**src/rtl/lsu.sv**
```systemverilog
// Load/store unit: one aligned byte/half/word access per request over a
// valid/ack memory port, with alignment, size and timeout faults.
module lsu #(
  parameter int XLEN    = 32,
  parameter int TIMEOUT = 255
) (
  input  logic            clk,
  input  logic            rst,
  input  logic            req_valid,
  output logic            req_ready,
  input  logic            is_store,
  input  logic [2:0]      funct3,
  input  logic [XLEN-1:0] addr,
  input  logic [XLEN-1:0] store_data,
  output logic            mem_req,
  output logic            mem_we,
  output logic [XLEN-1:0] mem_addr,
  output logic [3:0]      mem_wstrb,
  output logic [XLEN-1:0] mem_wdata,
  input  logic            mem_ack,
  input  logic [XLEN-1:0] mem_rdata,
  output logic            done_valid,
  output logic [XLEN-1:0] load_data,
  output logic            fault_valid,
  output logic [1:0]      fault_cause,
  output logic            dbg_state
);

  // Handshakes: a request is taken on a clock edge where req_valid && req_ready;
  // the memory request is held until the edge where mem_req && mem_ack.
  typedef enum logic {S_IDLE = 1'b0, S_ACCESS = 1'b1} state_t;

  localparam logic [1:0] C_MISALIGN = 2'b01;
  localparam logic [1:0] C_ILLEGAL  = 2'b10;
  localparam logic [1:0] C_TIMEOUT  = 2'b11;

  localparam bit TO_EN = (TIMEOUT > 0);
  localparam int CW    = (TIMEOUT > 1) ? $clog2(TIMEOUT) : 1;
  localparam logic [CW-1:0] TO_LAST = CW'(TO_EN ? TIMEOUT - 1 : 0);

  state_t         r_state;
  logic [CW-1:0]  r_cnt;
  logic [1:0]     r_off;
  logic [2:0]     r_funct3;
  logic           r_store;

  logic           w_legal;
  logic           w_misalign;
  logic [1:0]     w_cause;
  logic [3:0]     w_wstrb;
  logic [31:0]    w_wdata;
  logic [7:0]     w_byte;
  logic [15:0]    w_half;
  logic [31:0]    w_load;
  logic           w_timeout_hit;

  assign req_ready     = (r_state == S_IDLE);
  assign dbg_state     = r_state;
  assign w_timeout_hit = TO_EN && (r_cnt == TO_LAST);

  // Request checking: an illegal size outranks a misaligned address.
  always_comb begin
    w_legal    = 1'b0;
    w_misalign = 1'b0;
    w_cause    = 2'b00;
    if (is_store) begin
      w_legal = (funct3 == 3'b000) || (funct3 == 3'b001) || (funct3 == 3'b010);
    end else begin
      w_legal = (funct3 == 3'b000) || (funct3 == 3'b001) || (funct3 == 3'b010) ||
                (funct3 == 3'b100) || (funct3 == 3'b101);
    end
    case (funct3[1:0])
      2'b01:   w_misalign = addr[0];
      2'b10:   w_misalign = (addr[1:0] != 2'b00);
      default: w_misalign = 1'b0;
    endcase
    if (!w_legal) begin
      w_cause = C_ILLEGAL;
    end else if (w_misalign) begin
      w_cause = C_MISALIGN;
    end
  end

  always_comb begin
    w_wstrb = 4'b1111;
    w_wdata = store_data;
    case (funct3[1:0])
      2'b00: begin
        w_wstrb = 4'b0001 << addr[1:0];
        w_wdata = {4{store_data[7:0]}};
      end
      2'b01: begin
        w_wstrb = 4'b0011 << addr[1:0];
        w_wdata = {2{store_data[15:0]}};
      end
      default: begin
        w_wstrb = 4'b1111;
        w_wdata = store_data;
      end
    endcase
  end

  // Load formatting uses the offset and size latched at accept time.
  always_comb begin
    w_byte = 8'h00;
    case (r_off)
      2'd0: w_byte = mem_rdata[7:0];
      2'd1: w_byte = mem_rdata[15:8];
      2'd2: w_byte = mem_rdata[23:16];
      2'd3: w_byte = mem_rdata[31:24];
      default: w_byte = 8'h00;
    endcase
    w_half = r_off[1] ? mem_rdata[31:16] : mem_rdata[15:0];
    case (r_funct3)
      3'b000:  w_load = {{24{w_byte[7]}}, w_byte};
      3'b100:  w_load = {24'h000000, w_byte};
      3'b001:  w_load = {{16{w_half[15]}}, w_half};
      3'b101:  w_load = {16'h0000, w_half};
      default: w_load = mem_rdata;
    endcase
  end

  always_ff @(posedge clk) begin
    if (rst) begin
      r_state     <= S_IDLE;
      r_cnt       <= '0;
      r_off       <= 2'b00;
      r_funct3    <= 3'b000;
      r_store     <= 1'b0;
      mem_req     <= 1'b0;
      mem_we      <= 1'b0;
      mem_addr    <= '0;
      mem_wstrb   <= 4'b0000;
      mem_wdata   <= '0;
      done_valid  <= 1'b0;
      load_data   <= '0;
      fault_valid <= 1'b0;
      fault_cause <= 2'b00;
    end else begin
      done_valid  <= 1'b0;
      fault_valid <= 1'b0;
      case (r_state)
        S_IDLE: begin
          if (req_valid) begin
            if (w_cause != 2'b00) begin
              fault_valid <= 1'b1;
              fault_cause <= w_cause;
            end else begin
              r_state   <= S_ACCESS;
              r_cnt     <= '0;
              r_off     <= addr[1:0];
              r_funct3  <= funct3;
              r_store   <= is_store;
              mem_req   <= 1'b1;
              mem_we    <= is_store;
              mem_addr  <= {addr[31:2], 2'b00};
              mem_wstrb <= is_store ? w_wstrb : 4'b0000;
              mem_wdata <= is_store ? w_wdata : 32'h0;
            end
          end
        end
        S_ACCESS: begin
          // An ack on the last allowed cycle still completes the access.
          if (mem_ack) begin
            r_state    <= S_IDLE;
            r_cnt      <= '0;
            mem_req    <= 1'b0;
            mem_we     <= 1'b0;
            mem_wstrb  <= 4'b0000;
            done_valid <= 1'b1;
            load_data  <= r_store ? 32'h0 : w_load;
          end else if (w_timeout_hit) begin
            r_state     <= S_IDLE;
            r_cnt       <= '0;
            mem_req     <= 1'b0;
            mem_we      <= 1'b0;
            mem_wstrb   <= 4'b0000;
            fault_valid <= 1'b1;
            fault_cause <= C_TIMEOUT;
          end else begin
            r_cnt <= r_cnt + 1'b1;
          end
        end
        default: r_state <= S_IDLE;
      endcase
    end
  end

endmodule

```
**config.mk**
```make
export PLATFORM = asap7
export DESIGN_NAME = lsu
export DESIGN_NICKNAME = d
export VERILOG_FILES = /design/src/rtl/lsu.sv
export SDC_FILE = /design/constraint.sdc
export NUM_CORES = 1
export LEC_CHECK = 0
export BUFFER_PORTS_ARGS = -buffer_cell BUFx2_ASAP7_75t_R
export CORE_ASPECT_RATIO = 0.75
export CORE_MARGIN = 2.5
export CORE_UTILIZATION = 25
export CORNER = TC
export CTS_BUF_LIST = BUFx4_ASAP7_75t_R
export DETAILED_ROUTE_END_ITERATION = 7
export PLACE_DENSITY = 0.45
export SLEW_MARGIN = 20
export SYNTH_ARGS = -nofsm -noshare
export SYNTH_HDL_FRONTEND = slang
export SYNTH_SLANG_ARGS = --single-unit
```
**constraint.sdc**
```tcl
# times in ps, capacitances in fF
create_clock -name clk -period 420 [get_ports clk]
set_clock_uncertainty 20 [all_clocks]
set_input_delay 0 -clock clk [delete_from_list [all_inputs] [get_ports clk]]
set_output_delay 0 -clock clk [all_outputs]
set_load 1 [all_outputs]
```
=== After elaboration in Yosys (flattened, before gate mapping) ===
Cells that the tools add are included.
W data, S select, Z words.

* Mux-type cells: 46
* Add/subtract/negate cells: 1
* Bitwise operators: 2
* Shift-type cells: 2
* Eq/ne operators: 19
* Reduce and logical (&&, ||, !) cells: 16

{| class="wikitable"
|+ Operators with widths
! cell !! number
|-
| $pmux W32 S4 || 1
|-
| $mux W32 || 2
|-
| $pmux W32 S2 || 1
|-
| $mux W8 || 4
|-
| $pmux W8 S4 || 1
|-
| $mux W4 || 5
|-
| $mux W1 || 17
|-
| $mux W16 || 1
|-
| $pmux W4 S2 || 2
|-
| $pmux W8 S2 || 1
|-
| $eq A3 B3 Y1 const B || 4
|-
| $mux W2 || 5
|-
| $pmux W1 S2 || 5
|-
| $add A8 B1 Y8 const B || 1
|-
| $eq A8 B8 Y1 const B || 1
|-
| $eq A2 B2 Y1 const B || 3
|-
| $eq A3 B1 Y1 const B || 2
|-
| $logic_not A3 Y1 || 2
|-
| $ne A2 B2 Y1 const B || 3
|-
| $reduce_and A3 Y1 || 2
|-
| $eq A2 B1 Y1 const B || 2
|-
| $logic_not A2 Y1 || 2
|-
| $logic_or A1 B1 Y1 || 4
|-
| $ne A2 B1 Y1 const B || 2
|-
| 10 further kinds || 13
|}

* Logic and storage cells: 100
* Input bits: 104
* Output and inout bits: 108
* Flip-flop bits (word level): 119

=== Depth between registers and ports, before layout ===
Gate-level depths: netlist (run 1).

* Depth in word-level cells: 11
* Depth in mapped cells: 7
* Gate-level depth less buffers: 5

=== Worst setup path after synthesis (run 1) ===
Ideal clock, no wire load.

* Path type: flip-flop to flip-flop
* Start: register r_state (netlist: dbg_state)
* End: register load_data[22]
* Cell stages (with the launch flop): 7
* Data arrival time: 250.9 ps
* Buffers on the path: 1
* Required time: 378.5 ps
* Path slack: 127.6 ps
* Library setup time: 21.5 ps
* Period minus slack after synthesis: 292.4 ps
* Cell sequence: DFFHQNx1 > INVx3 > AND3x1 > AND2x2 > OAI21x1 > BUFx6f > AOI21x1

* Cells in the longest elaborated chain, start to end: 1

{| class="wikitable"
|+ Ends and longest elaborated chain
! item !! RTL line !! RTL
|-
| from (decl) || 41 || <nowiki>state_t r_state;</nowiki>
|-
| from (signal assigned) || 125 || <nowiki>r_state <= S_IDLE;</nowiki>
|-
| from (signal assigned) || 149 || <nowiki>r_state <= S_ACCESS;</nowiki>
|-
| from (signal assigned) || 165 || <nowiki>r_state <= S_IDLE;</nowiki>
|-
| $reduce_and A2 Y1 (no source line) || n/a ||
|-
| to (signal assigned) || 171 || <nowiki>load_data <= r_store ? 32'h0 : w_load;</nowiki>
|-
| to (decl) || 23 || <nowiki>output logic [XLEN-1:0] load_data,</nowiki>
|}

Every way passes these cells.
A chain may end at the register's enable or synchronous reset.

=== Worst setup path in the final report (run 1) ===
* Start: register r_state (netlist: dbg_state)
* End: register load_data[24]

The elaborated chain is that of the path after synthesis.

==> flow_summary.json, run 1 <==
{
  "hpwl_um": 2200,
  "ys_types": 35,
  "wire_per_inst_um": 2.13,
  "dieWidth_um": 26.5,
  "maxCapViolCount": 0,
  "via_count": 9065,
  "final-hold-violation-count": 22,
  "synth-seq-cells": 119,
  "synth.avg_cell_area_um2": 0.123,
  "cts_resized": 0,
  "swShare_pct": 30.6,
  "drt_iter0_markers": 214,
  "hp-class": "in -> reg",
  "slowest_delay_ps": 81,
  "r2r_start": "dbg_state",
  "setup_violations": 0,
  "io_pins": 212,
  "die_area_um2": 560,
  "netlist_instances": 702,
  "clkSinkCount": 119,
  "vdd_drop_max_v": 0.00218,
  "portBuffers": 209,
  "layout_min_cycle_time_ps": 354,
  "async_flop_share_pct": 0,
  "crit_arrival_ps": 399,
  "cts-hold-fix-buffers": 206,
  "ys.flop_type": "DFFHQNx1",
  "syn_to_final_growth_pct": 60.0,
  "clockRootBuffer": "BUFx4",
  "crit_path_frequent_cell": "BUFx2",
  "cts_setup_buffers": 0,
  "diodes": 0,
  "worstHoldStart": "store_data[0]",
  "worst-path-max-fanout": 19,
  "wl_m4_um": 370,
  "via_per_inst": 6.13,
  "power_uw": 817,
  "htreeDepth": 4,
  "power_switching_uw": 250,
  "start_util_pct": 25.8,
  "core_area_um2": 336,
  "status": "finished, violations left",
  "overflow": 0,
  "setup_tns_ps": 0,
  "min_period_over_period_pct": 84.3,
  "ys_seq_area_share_pct": 40.0,
  "worstSetupEndpoint": "load_data[24]",
  "wl_m3_um": 1300,
  "ant_nets": 0,
  "wl_m2_um": 1270,
  "p_clk_share_pct": 29.4,
  "finalWirelength_um": 3150,
  "nets": 1453,
  "syn_area_um2": 86.7,
  "layout-drive-gt1-share_pct": 62.9,
  "slew_viol_final": 0,
  "maxSlewHeadroom_pct": 42.4,
  "die_h_um": 21.1,
  "rsz0062_at_grt": "false",
  "internal_power_uw": 566,
  "ys_warn_count": 1,
  "firstDrtPassIters": 4,
  "grt_pass1_vias": 7340,
  "post-route-drc-count": 0,
  "place_congestion": 0.552,
  "tightest_slew_ps": 184,
  "grt_max_degree": 73,
  "reg2reg_slack_ps": 66,
  "seqPwrFrac_pct": 44.4,
  "placementRows": 58,
  "required_ps": 465,
  "fmax_mhz": 2820,
  "r2r_end": "load_data[24]",
  "clkTransAtPathRegs_ps": 25,
  "end_kind": "flip-flop",
  "grt_pass1_wl_um": 4340,
  "cts_tree": "built",
  "p_leak_nw": 136,
  "critical_path_class": "reg -> reg",
  "timing.hold.ws_ps": -19.4,
  "insertion_delay_ps": 78,
  "worstPathCellList": "INVx3, NAND2x1, BUFx3, AOI22x1, BUFx2, AOI21x1, BUFx2",
  "cp_slowest_cell": "NAND2x1",
  "startpoint": "dbg_state",
  "cts.path.max_buffers": 2,
  "cts_buffers": 17,
  "violations": "hold timing",
  "crit_path_start_kind": "flip-flop",
  "r2r_cells": 7,
  "p_comb_share_pct": 26.2,
  "grt_usage_pct": 6.27,
  "powerDensity_nw_per_um2": 5890
}
==> cell type report <==
| class | count | area (um2) |
|---|---|---|
| Clock buffer | 17 | 1.74 |
| Inverter | 131 | 5.79 |
| Sequential cell | 119 | 34.7 |
| Multi-Input combinational cell | 398 | 41.7 |
| Tie cell | 2 | 0.0875 |
| Timing Repair Buffer | 680 | 50.0 |
| Clock inverter | 15 | 1.28 |
| Fill cell | 1803 | 197 |
| Tap cell | 116 | 3.38 |
==> state kept, by name, summed over array words and instances (netlist names) <==
name,cells
dbg_state,1
done_valid,1
fault_cause,2
fault_valid,1
load_data,32
mem_addr,30
mem_req,1
mem_wdata,32
mem_we,1
mem_wstrb,4
r_cnt,8
r_funct3,3
r_off,2
r_store,1
==> worst min-delay path by stage <==
stage | endpoint | cells past startpoint | slack (ps)
after floorplan | done_valid | 1 | -17
after global placement | load_data[19] | 3 | 9
after detailed placement | load_data[19] | 3 | 10
after CTS | r_funct3[2] | 2 | -67
after global routing | mem_addr[22] | 5 | -25
final | mem_wdata[0] | 5 | -19
==> synthesized netlist by cell type, types with 16 or more instances <==
cell	n	area share, %
AND2x2	38	3.8
AND3x1	27	2.7
AO21x1	31	3.1
AO32x1	34	4.6
AOI21x1	30	4.0
AOI22x1	16	2.7
BUFx2	40	3.4
DFFHQNx1	119	40
INVx1	129	6.5
NAND2x1	56	5.7
OA211x2	47	6.3
OA21x2	45	5.3
==> power by group through the flow <==
| stage | sequential, mW | combinational [mW] | clock, mW |
|---|---|---|---|
| floorplan | 0.375 | 0.0989 | 0 |
| global placement | 0.377 | 0.144 | 0 |
| detailed placement | 0.377 | 0.143 | 0 |
| CTS | 0.363 | 0.173 | 0.245 |
| global route | 0.364 | 0.225 | 0.258 |
| finish | 0.363 | 0.214 | 0.240 |
==> metal layers <==
| metal | up-vias | track usage, % | part of all wire [%] |
|---|---|---|---|
| M1 | 3691 | - | - |
| M2 | 4708 | 14.2 | 40 |
| M3 | 509 | 10.1 | 41 |
| M4 | 155 | 3.72 | 12 |
| M5 | 2 | 3.16 | 6.6 |
| M6 | 0 | 0 | 0 |
| M7 | - | 0 | 0 |
==> critical path, delay by kind of cell, from the launching register on <==
kind | cells | cell delay [ps]
AND/OR/NAND/NOR | 1 | 81
AO/OA/AOI/OAI | 2 | 26
flip-flops | 1 | 75
buffers and inverters | 4 | 131
==> cells by family (layout without fill, tap and decap cells) <==
group                     after synthesis  count (layout)  synth area share [%]
other                                   1               2                0.0505
and+or+nand+nor                       161             161                  16.8
buffers and inverters                 184             843                  11.8
DFF                                   119             119                  40.0
xor gates and xnor gates                1               1                 0.185
AOI/OAI and AO/OA                     236             236                  31.2
==> through the flow <==
stage,cells,util (%),setup slack (ps),area (um2)
CTS,1230,35.9,64.3,121
finish,1478,41.3,65.8,139
global route,1478,41.3,50.0,139
global placement,992,30.6,109,103
detailed placement,992,30.6,105,103
floorplan,703,-,128,86.7
==> layout by cell type (no fill, tap or decap), types with 5 or more instances in the layout <==
master    synthesis  final
BUFx2            40    663
INVx1           129    128
DFFHQNx1        119    119
NAND2x1          56     56
OA211x2          47     47
OA21x2           45     45
AND2x2           38     38
AO32x1           34     34
AO21x1           31     31
AOI21x1          30     30
AND3x1           27     27
BUFx4             0     17
AOI22x1          16     16
BUFx3             6     14
NOR2x1           13     13
OR4x1            13     13
AO221x1          10     10
OAI21x1           9      9
AO22x1            7      7
INVx3             1      5
Power figures use the tool's default switching activity.
==> run 2, diff against run 1 <==
--- a/config.mk
+++ b/config.mk
@@ -12,7 +12,7 @@
 export CORNER = TC
 export CTS_BUF_LIST = BUFx4_ASAP7_75t_R
 export DETAILED_ROUTE_END_ITERATION = 7
-export PLACE_DENSITY = 0.45
+export PLACE_DENSITY = 0.47
 export SLEW_MARGIN = 20
 export SYNTH_ARGS = -nofsm -noshare
 export SYNTH_HDL_FRONTEND = slang
==> constraint.sdc (replaced) <==
# times in ps, capacitances in fF
create_clock -name clk -period 320 [get_ports clk]
set_clock_uncertainty 20 [all_clocks]
set_input_delay 0 -clock clk [delete_from_list [all_inputs] [get_ports clk]]
set_output_delay 0 -clock clk [all_outputs]
set_load 1 [all_outputs]
==> flow_summary.json, run 2 (same netlist as run 1, synthesis figures left out) <==
{
  "status": "finished, violations left",
  "violations": "hold timing",
  "mostFrequentLayoutCell": "BUFx2",
  "clkTransAtPathRegs_ps": 20,
  "nets": 1464,
  "hpwl_um": 2200,
  "timing.hold.ws_ps": -15.7,
  "vdd_drop_max_v": 0.00260,
  "ant_nets": 0,
  "cts_buffers": 17,
  "htreeDepth": 4,
  "portBuffers": 209,
  "wl_m4_um": 381,
  "setup_violations": 0,
  "wl_m3_um": 1340,
  "slew_viol_final": 0,
  "start_util_pct": 25.8,
  "slowest_delay_ps": 74,
  "cp_slowest_cell": "OR5x1",
  "critical_path_class": "reg -> reg",
  "seq_area_um2": 34.7,
  "grt_usage_pct": 6.23,
  "setup_tns_ps": 0,
  "insertion_delay_ps": 77,
  "die_area_um2": 560,
  "grt_pass1_wl_um": 4350,
  "powerDensity_nw_per_um2": 7490,
  "die_h_um": 21.1,
  "layout-drive-gt1-share_pct": 63.1,
  "cts_tree": "built",
  "fin_ws_ps": 10.8,
  "cts-hold-fix-buffers": 208,
  "crit_path_start_kind": "flip-flop",
  "wl_m2_um": 1280,
  "grt_max_degree": 45,
  "worstPathCellList": "OR4x1, OR5x1, NAND2x2, AO21x1, OAI22x1",
  "end_kind": "flip-flop",
  "place_congestion": 0.539,
  "post-route-drc-count": 0,
  "diodes": 0,
  "placementRows": 58,
  "num-fill-cells": 1790,
  "stdcell_area_um2": 139,
  "drt_iter0_markers": 98,
  "cts_resized": 0,
  "final_util_pct": 41.5,
  "hp-class": "in -> reg",
  "clkSinkCount": 119,
  "clockRootBuffer": "BUFx4",
  "crit_arrival_ps": 357,
  "required_ps": 368,
  "maxCapViolCount": 0,
  "worst-path-max-fanout": 8,
  "layout_common_cells": "BUFx2, INVx1, DFFHQNx1",
  "rsz0062_at_grt": "false",
  "via_per_inst": 6.20,
  "maxSlewHeadroom_pct": 62.1,
  "core_area_um2": 336,
  "wire_per_inst_um": 2.15,
  "io_pins": 212,
  "tightest_slew_ps": 121,
  "final-hold-violation-count": 14,
  "overflow": 0,
  "p_leak_nw": 135,
  "pre_cts_slack_ps": 15.6,
  "cts.path.max_buffers": 2,
  "grt_pass1_vias": 7593,
  "dieWidth_um": 26.5,
  "syn_to_final_growth_pct": 60.6,
  "cts_setup_buffers": 0,
  "min_period_over_period_pct": 96.6,
  "layout_min_cycle_time_ps": 309,
  "multiInputGateArea_um2": 41.7,
  "via_count": 9210,
  "fmax_mhz": 3230,
  "postPlaceCellArea_um2": 103,
  "finalWirelength_um": 3200,
  "firstDrtPassIters": 4,
  "top_regs": "load_data x32, mem_wdata x32, mem_addr x30"
}
==> run 2: changes by cell type in the layout (fill, tap and decap cells not counted), sizes merged <==
cell | before | now
INV | 146 | 141
BUF | 697 | 710
==> run 2: cell type report <==
class | count | share of cell area [%]
tie cells | 2 | 0.0628
multi-input cells | 398 | 30.0
repair buffers | 691 | 36.6
clock inverters | 10 | 0.419
flip-flops and latches | 119 | 24.9
inverters | 131 | 4.16
clock buffers | 19 | 1.39
well taps | 116 | 2.43
==> run 2: through the flow <==
stage	cells	total power [mW]
6_report	1486	1.04
5_1_grt	1486	1.08
4_1_cts	1238	0.992
3_5_place_dp	1001	0.684
3_3_place_gp	1001	0.684
2_1_floorplan	703	0.622
==> run 2: layer usage <==
metal	GRT usage (%)	share of wire (%)	vias to the layer above
M1	-	-	3710
M2	14.1	40	4825
M3	10.4	42	524
M4	3.82	12	151
M5	2.61	6.0	0
M6	0	0	0
M7	0	0	-
==> run 2: report_power, final <==
| part | internal (mW) | switching, mW | leakage, nW |
|---|---|---|---|
| sequential | 0.465 | 0.0113 | 26.3 |
| clock | 0.113 | 0.166 | 2.78 |
| combinational | 0.167 | 0.120 | 106 |
==> run 2: final timing paths <==
check | from | end | slack (ps) | depth (start not counted)
worst max-delay path | r_cnt[3] | mem_wstrb[0] | 11 | 5
worst min-delay path | addr[1] | mem_wstrb[1] | -16 | 5
worst max register to register | r_cnt[3] | mem_wstrb[0] | 11 | 5
worst min register to register | mem_wstrb[3] | mem_wstrb[3] | 32 | 1
==> run 2: worst max-delay path, delay by kind of cell, from the launching register on <==
| family | cells | cell delay, ps |
|---|---|---|
| flops | 1 | 65 |
| simple gates | 3 | 150 |
| compound gates | 2 | 65 |
==> run 3, diff against run 2 <==
--- a/config.mk
+++ b/config.mk
@@ -5,6 +5,7 @@
 export SDC_FILE = /design/constraint.sdc
 export NUM_CORES = 1
 export LEC_CHECK = 0
+export ABC_AREA = 1
 export BUFFER_PORTS_ARGS = -buffer_cell BUFx2_ASAP7_75t_R
 export CORE_ASPECT_RATIO = 0.75
 export CORE_MARGIN = 2.5
@@ -12,7 +13,7 @@
 export CORNER = TC
 export CTS_BUF_LIST = BUFx4_ASAP7_75t_R
 export DETAILED_ROUTE_END_ITERATION = 7
-export PLACE_DENSITY = 0.47
+export PLACE_DENSITY = 0.46
 export SLEW_MARGIN = 20
 export SYNTH_ARGS = -nofsm -noshare
 export SYNTH_HDL_FRONTEND = slang
==> flow_summary.json, run 3 <==
{
  "status": "complete, no violations",
  "io_pins": 212,
  "final-hold-violation-count": 0,
  "core_area_um2": 393,
  "place_congestion": 0.543,
  "drt_iter0_markers": 146,
  "top_regs": "load_data x32, mem_wdata x32, mem_addr x30",
  "tightest_slew_ps": 187,
  "maxSlewHeadroom_pct": 41.6,
  "syn_to_final_growth_pct": 55.7,
  "yosys-top-cells-count": "INVx1, AOI21x1, DFFHQNx1, AO21x1, OAI21x1",
  "synth_top_area_share_pct": 34.4,
  "setup_tns_ps": 0,
  "synth-seq-cells": 119,
  "end_kind": "flip-flop",
  "cts_tree": "built",
  "p_leak_nw": 148,
  "finalWirelength_um": 3400,
  "multiInputGateArea_um2": 54.1,
  "firstDrtPassIters": 4,
  "die_area_um2": 631,
  "syn_area_um2": 101,
  "vdd_drop_max_v": 0.00278,
  "synth_largest_area_cell": "DFFHQNx1",
  "worst-path-max-fanout": 7,
  "min_period_over_period_pct": 97.6,
  "maxCapViolCount": 0,
  "mostFrequentLayoutCell": "BUFx2",
  "startpoint": "r_off[1]",
  "async_flop_share_pct": 0,
  "hpwl_um": 2370,
  "ant_nets": 0,
  "cts_setup_buffers": 0,
  "stdcell_count": 1656,
  "final_util_pct": 39.9,
  "seq_area_um2": 34.7,
  "fmax_mhz": 3200,
  "layout_min_cycle_time_ps": 312,
  "setup_violations": 0,
  "post-route-drc-count": 0,
  "layout_common_cells": "BUFx2, INVx1, AOI21x1",
  "htreeDepth": 4,
  "critical_path_class": "reg -> reg",
  "crit_arrival_ps": 367,
  "die_h_um": 22.4,
  "clkSinkCount": 119,
  "required_ps": 375,
  "grt_pass1_wl_um": 4780,
  "layout-drive-gt1-share_pct": 54.4,
  "r2r_start": "r_off[1]",
  "powerDensity_nw_per_um2": 7360,
  "wire_per_inst_um": 2.05,
  "clkTransAtPathRegs_ps": 25,
  "ys_seq_area_share_pct": 34.4,
  "ys.flop_type": "DFFHQNx1",
  "place_inst": 1129,
  "cts.path.max_buffers": 2,
  "nets": 1621,
  "diodes": 0,
  "synth.avg_cell_area_um2": 0.122,
  "via_per_inst": 5.94,
  "yosysMostFrequentCell": "INVx1",
  "num-fill-cells": 2112,
  "portBuffers": 209,
  "grt_max_degree": 68,
  "clockRootBuffer": "BUFx4",
  "insertion_delay_ps": 79,
  "overflow": 0,
  "netlist_instances": 824,
  "cts_buffers": 17,
  "crit_path_start_kind": "flip-flop",
  "via_count": 9840,
  "slew_viol_final": 0,
  "timing.hold.ws_ps": 4.73,
  "dieWidth_um": 28.2,
  "hp-class": "in -> reg",
  "placementRows": 63,
  "ys_warn_count": 1,
  "power_mw": 1.16,
  "worstHoldStart": "addr[29]",
  "grt_pass1_vias": 8341,
  "ys_top_cells_by_area": "DFFHQNx1, AOI21x1, OAI21x1, AO21x1, INVx1",
  "grt_usage_pct": 6.11,
  "start_util_pct": 25.6,
  "ys_types": 34
}
-- run 3: cell count changes after synthesis, sizes merged, moves of 9 or more --
cell / change
INV: +9
AO32: -34
OAI21: +62
AOI22: -16
OA21: -36
NOR2: +34
AO21: +49
AO221: -10
NAND3: +31
AND3: -24
OR4: -12
AOI21: +97
OA211: -47
-- run 3: power by group --
part | total, mW | switching, mW | leakage, nW | internal [mW]
Sequential | 0.481 | 0.0135 | 26.4 | 0.467
Combinational | 0.349 | 0.172 | 118 | 0.176
Clock | 0.325 | 0.203 | 3.66 | 0.122
-- run 3: critical path, cell delays in order (launching register included) --
cell	delay, ps
DFFHQNx2	84
BUFx3	35
AND2x2	24
AOI21x1	21
NOR2x1	17
AO21x1	24
BUFx2	20
OAI21x1	11
BUFx2	19
AOI21x1	8
BUFx2	23
-- run 3: metal layers --
| metal | wire [um] | part of all wire, % | vias up | GRT usage (%) |
|---|---|---|---|---|
| M1 | - | - | 4032 | - |
| M2 | 1410 | 41 | 5186 | 13.7 |
| M3 | 1430 | 42 | 451 | 9.87 |
| M4 | 301 | 8.9 | 169 | 3.40 |
| M5 | 254 | 7.5 | 2 | 3.40 |
| M6 | 0 | 0 | 0 | 0 |
| M7 | 0 | 0 | - | 0 |
-- run 3: area by class of cell --
| class | instances | share of cell area [%] |
|---|---|---|
| Inverter | 140 | 3.99 |
| Sequential cell | 119 | 22.1 |
| Clock inverter | 14 | 0.808 |
| Timing Repair Buffer | 732 | 35.1 |
| Tap cell | 126 | 2.34 |
| Tie cell | 2 | 0.0557 |
| Clock buffer | 18 | 1.17 |
| Multi-Input combinational cell | 505 | 34.5 |
-- run 3: final timing paths --
check | depth (start not counted) | end | slack, ps
worst max-delay path | 10 | load_data[3] | 8
worst min-delay path | 8 | mem_addr[29] | 5
worst max register to register | 10 | load_data[3] | 8
worst min register to register | 1 | mem_req | 41
-- run 3: what timing repair did --
| item | in CTS | in global routing |
|---|---|---|
| hold buffers | 233 | 261 |
| resized for setup | 0 | 1 |
| hold endpoints to repair | 119 | 119 |
| endpoints found under the setup margin | 0 | 1 |
-- run 3: through the flow --
step                      setup slack, ps  cell area, um2
after floorplan                      25.9             101
after global placement               16.0             117
after detailed placement             13.8             117
after CTS                            8.34             137
after global routing               -0.362             157
final                                7.69             157
-- run 3: cells by family after synthesis --
family                    after synthesis  synth area share [%]
xor gates and xnor gates                3                 0.477
other                                   1                0.0434
DFF                                   119                  34.4
and+or+nand+nor                       199                  20.3
buffers and inverters                 199                  11.9
AOI/OAI and AO/OA                     303                  32.9
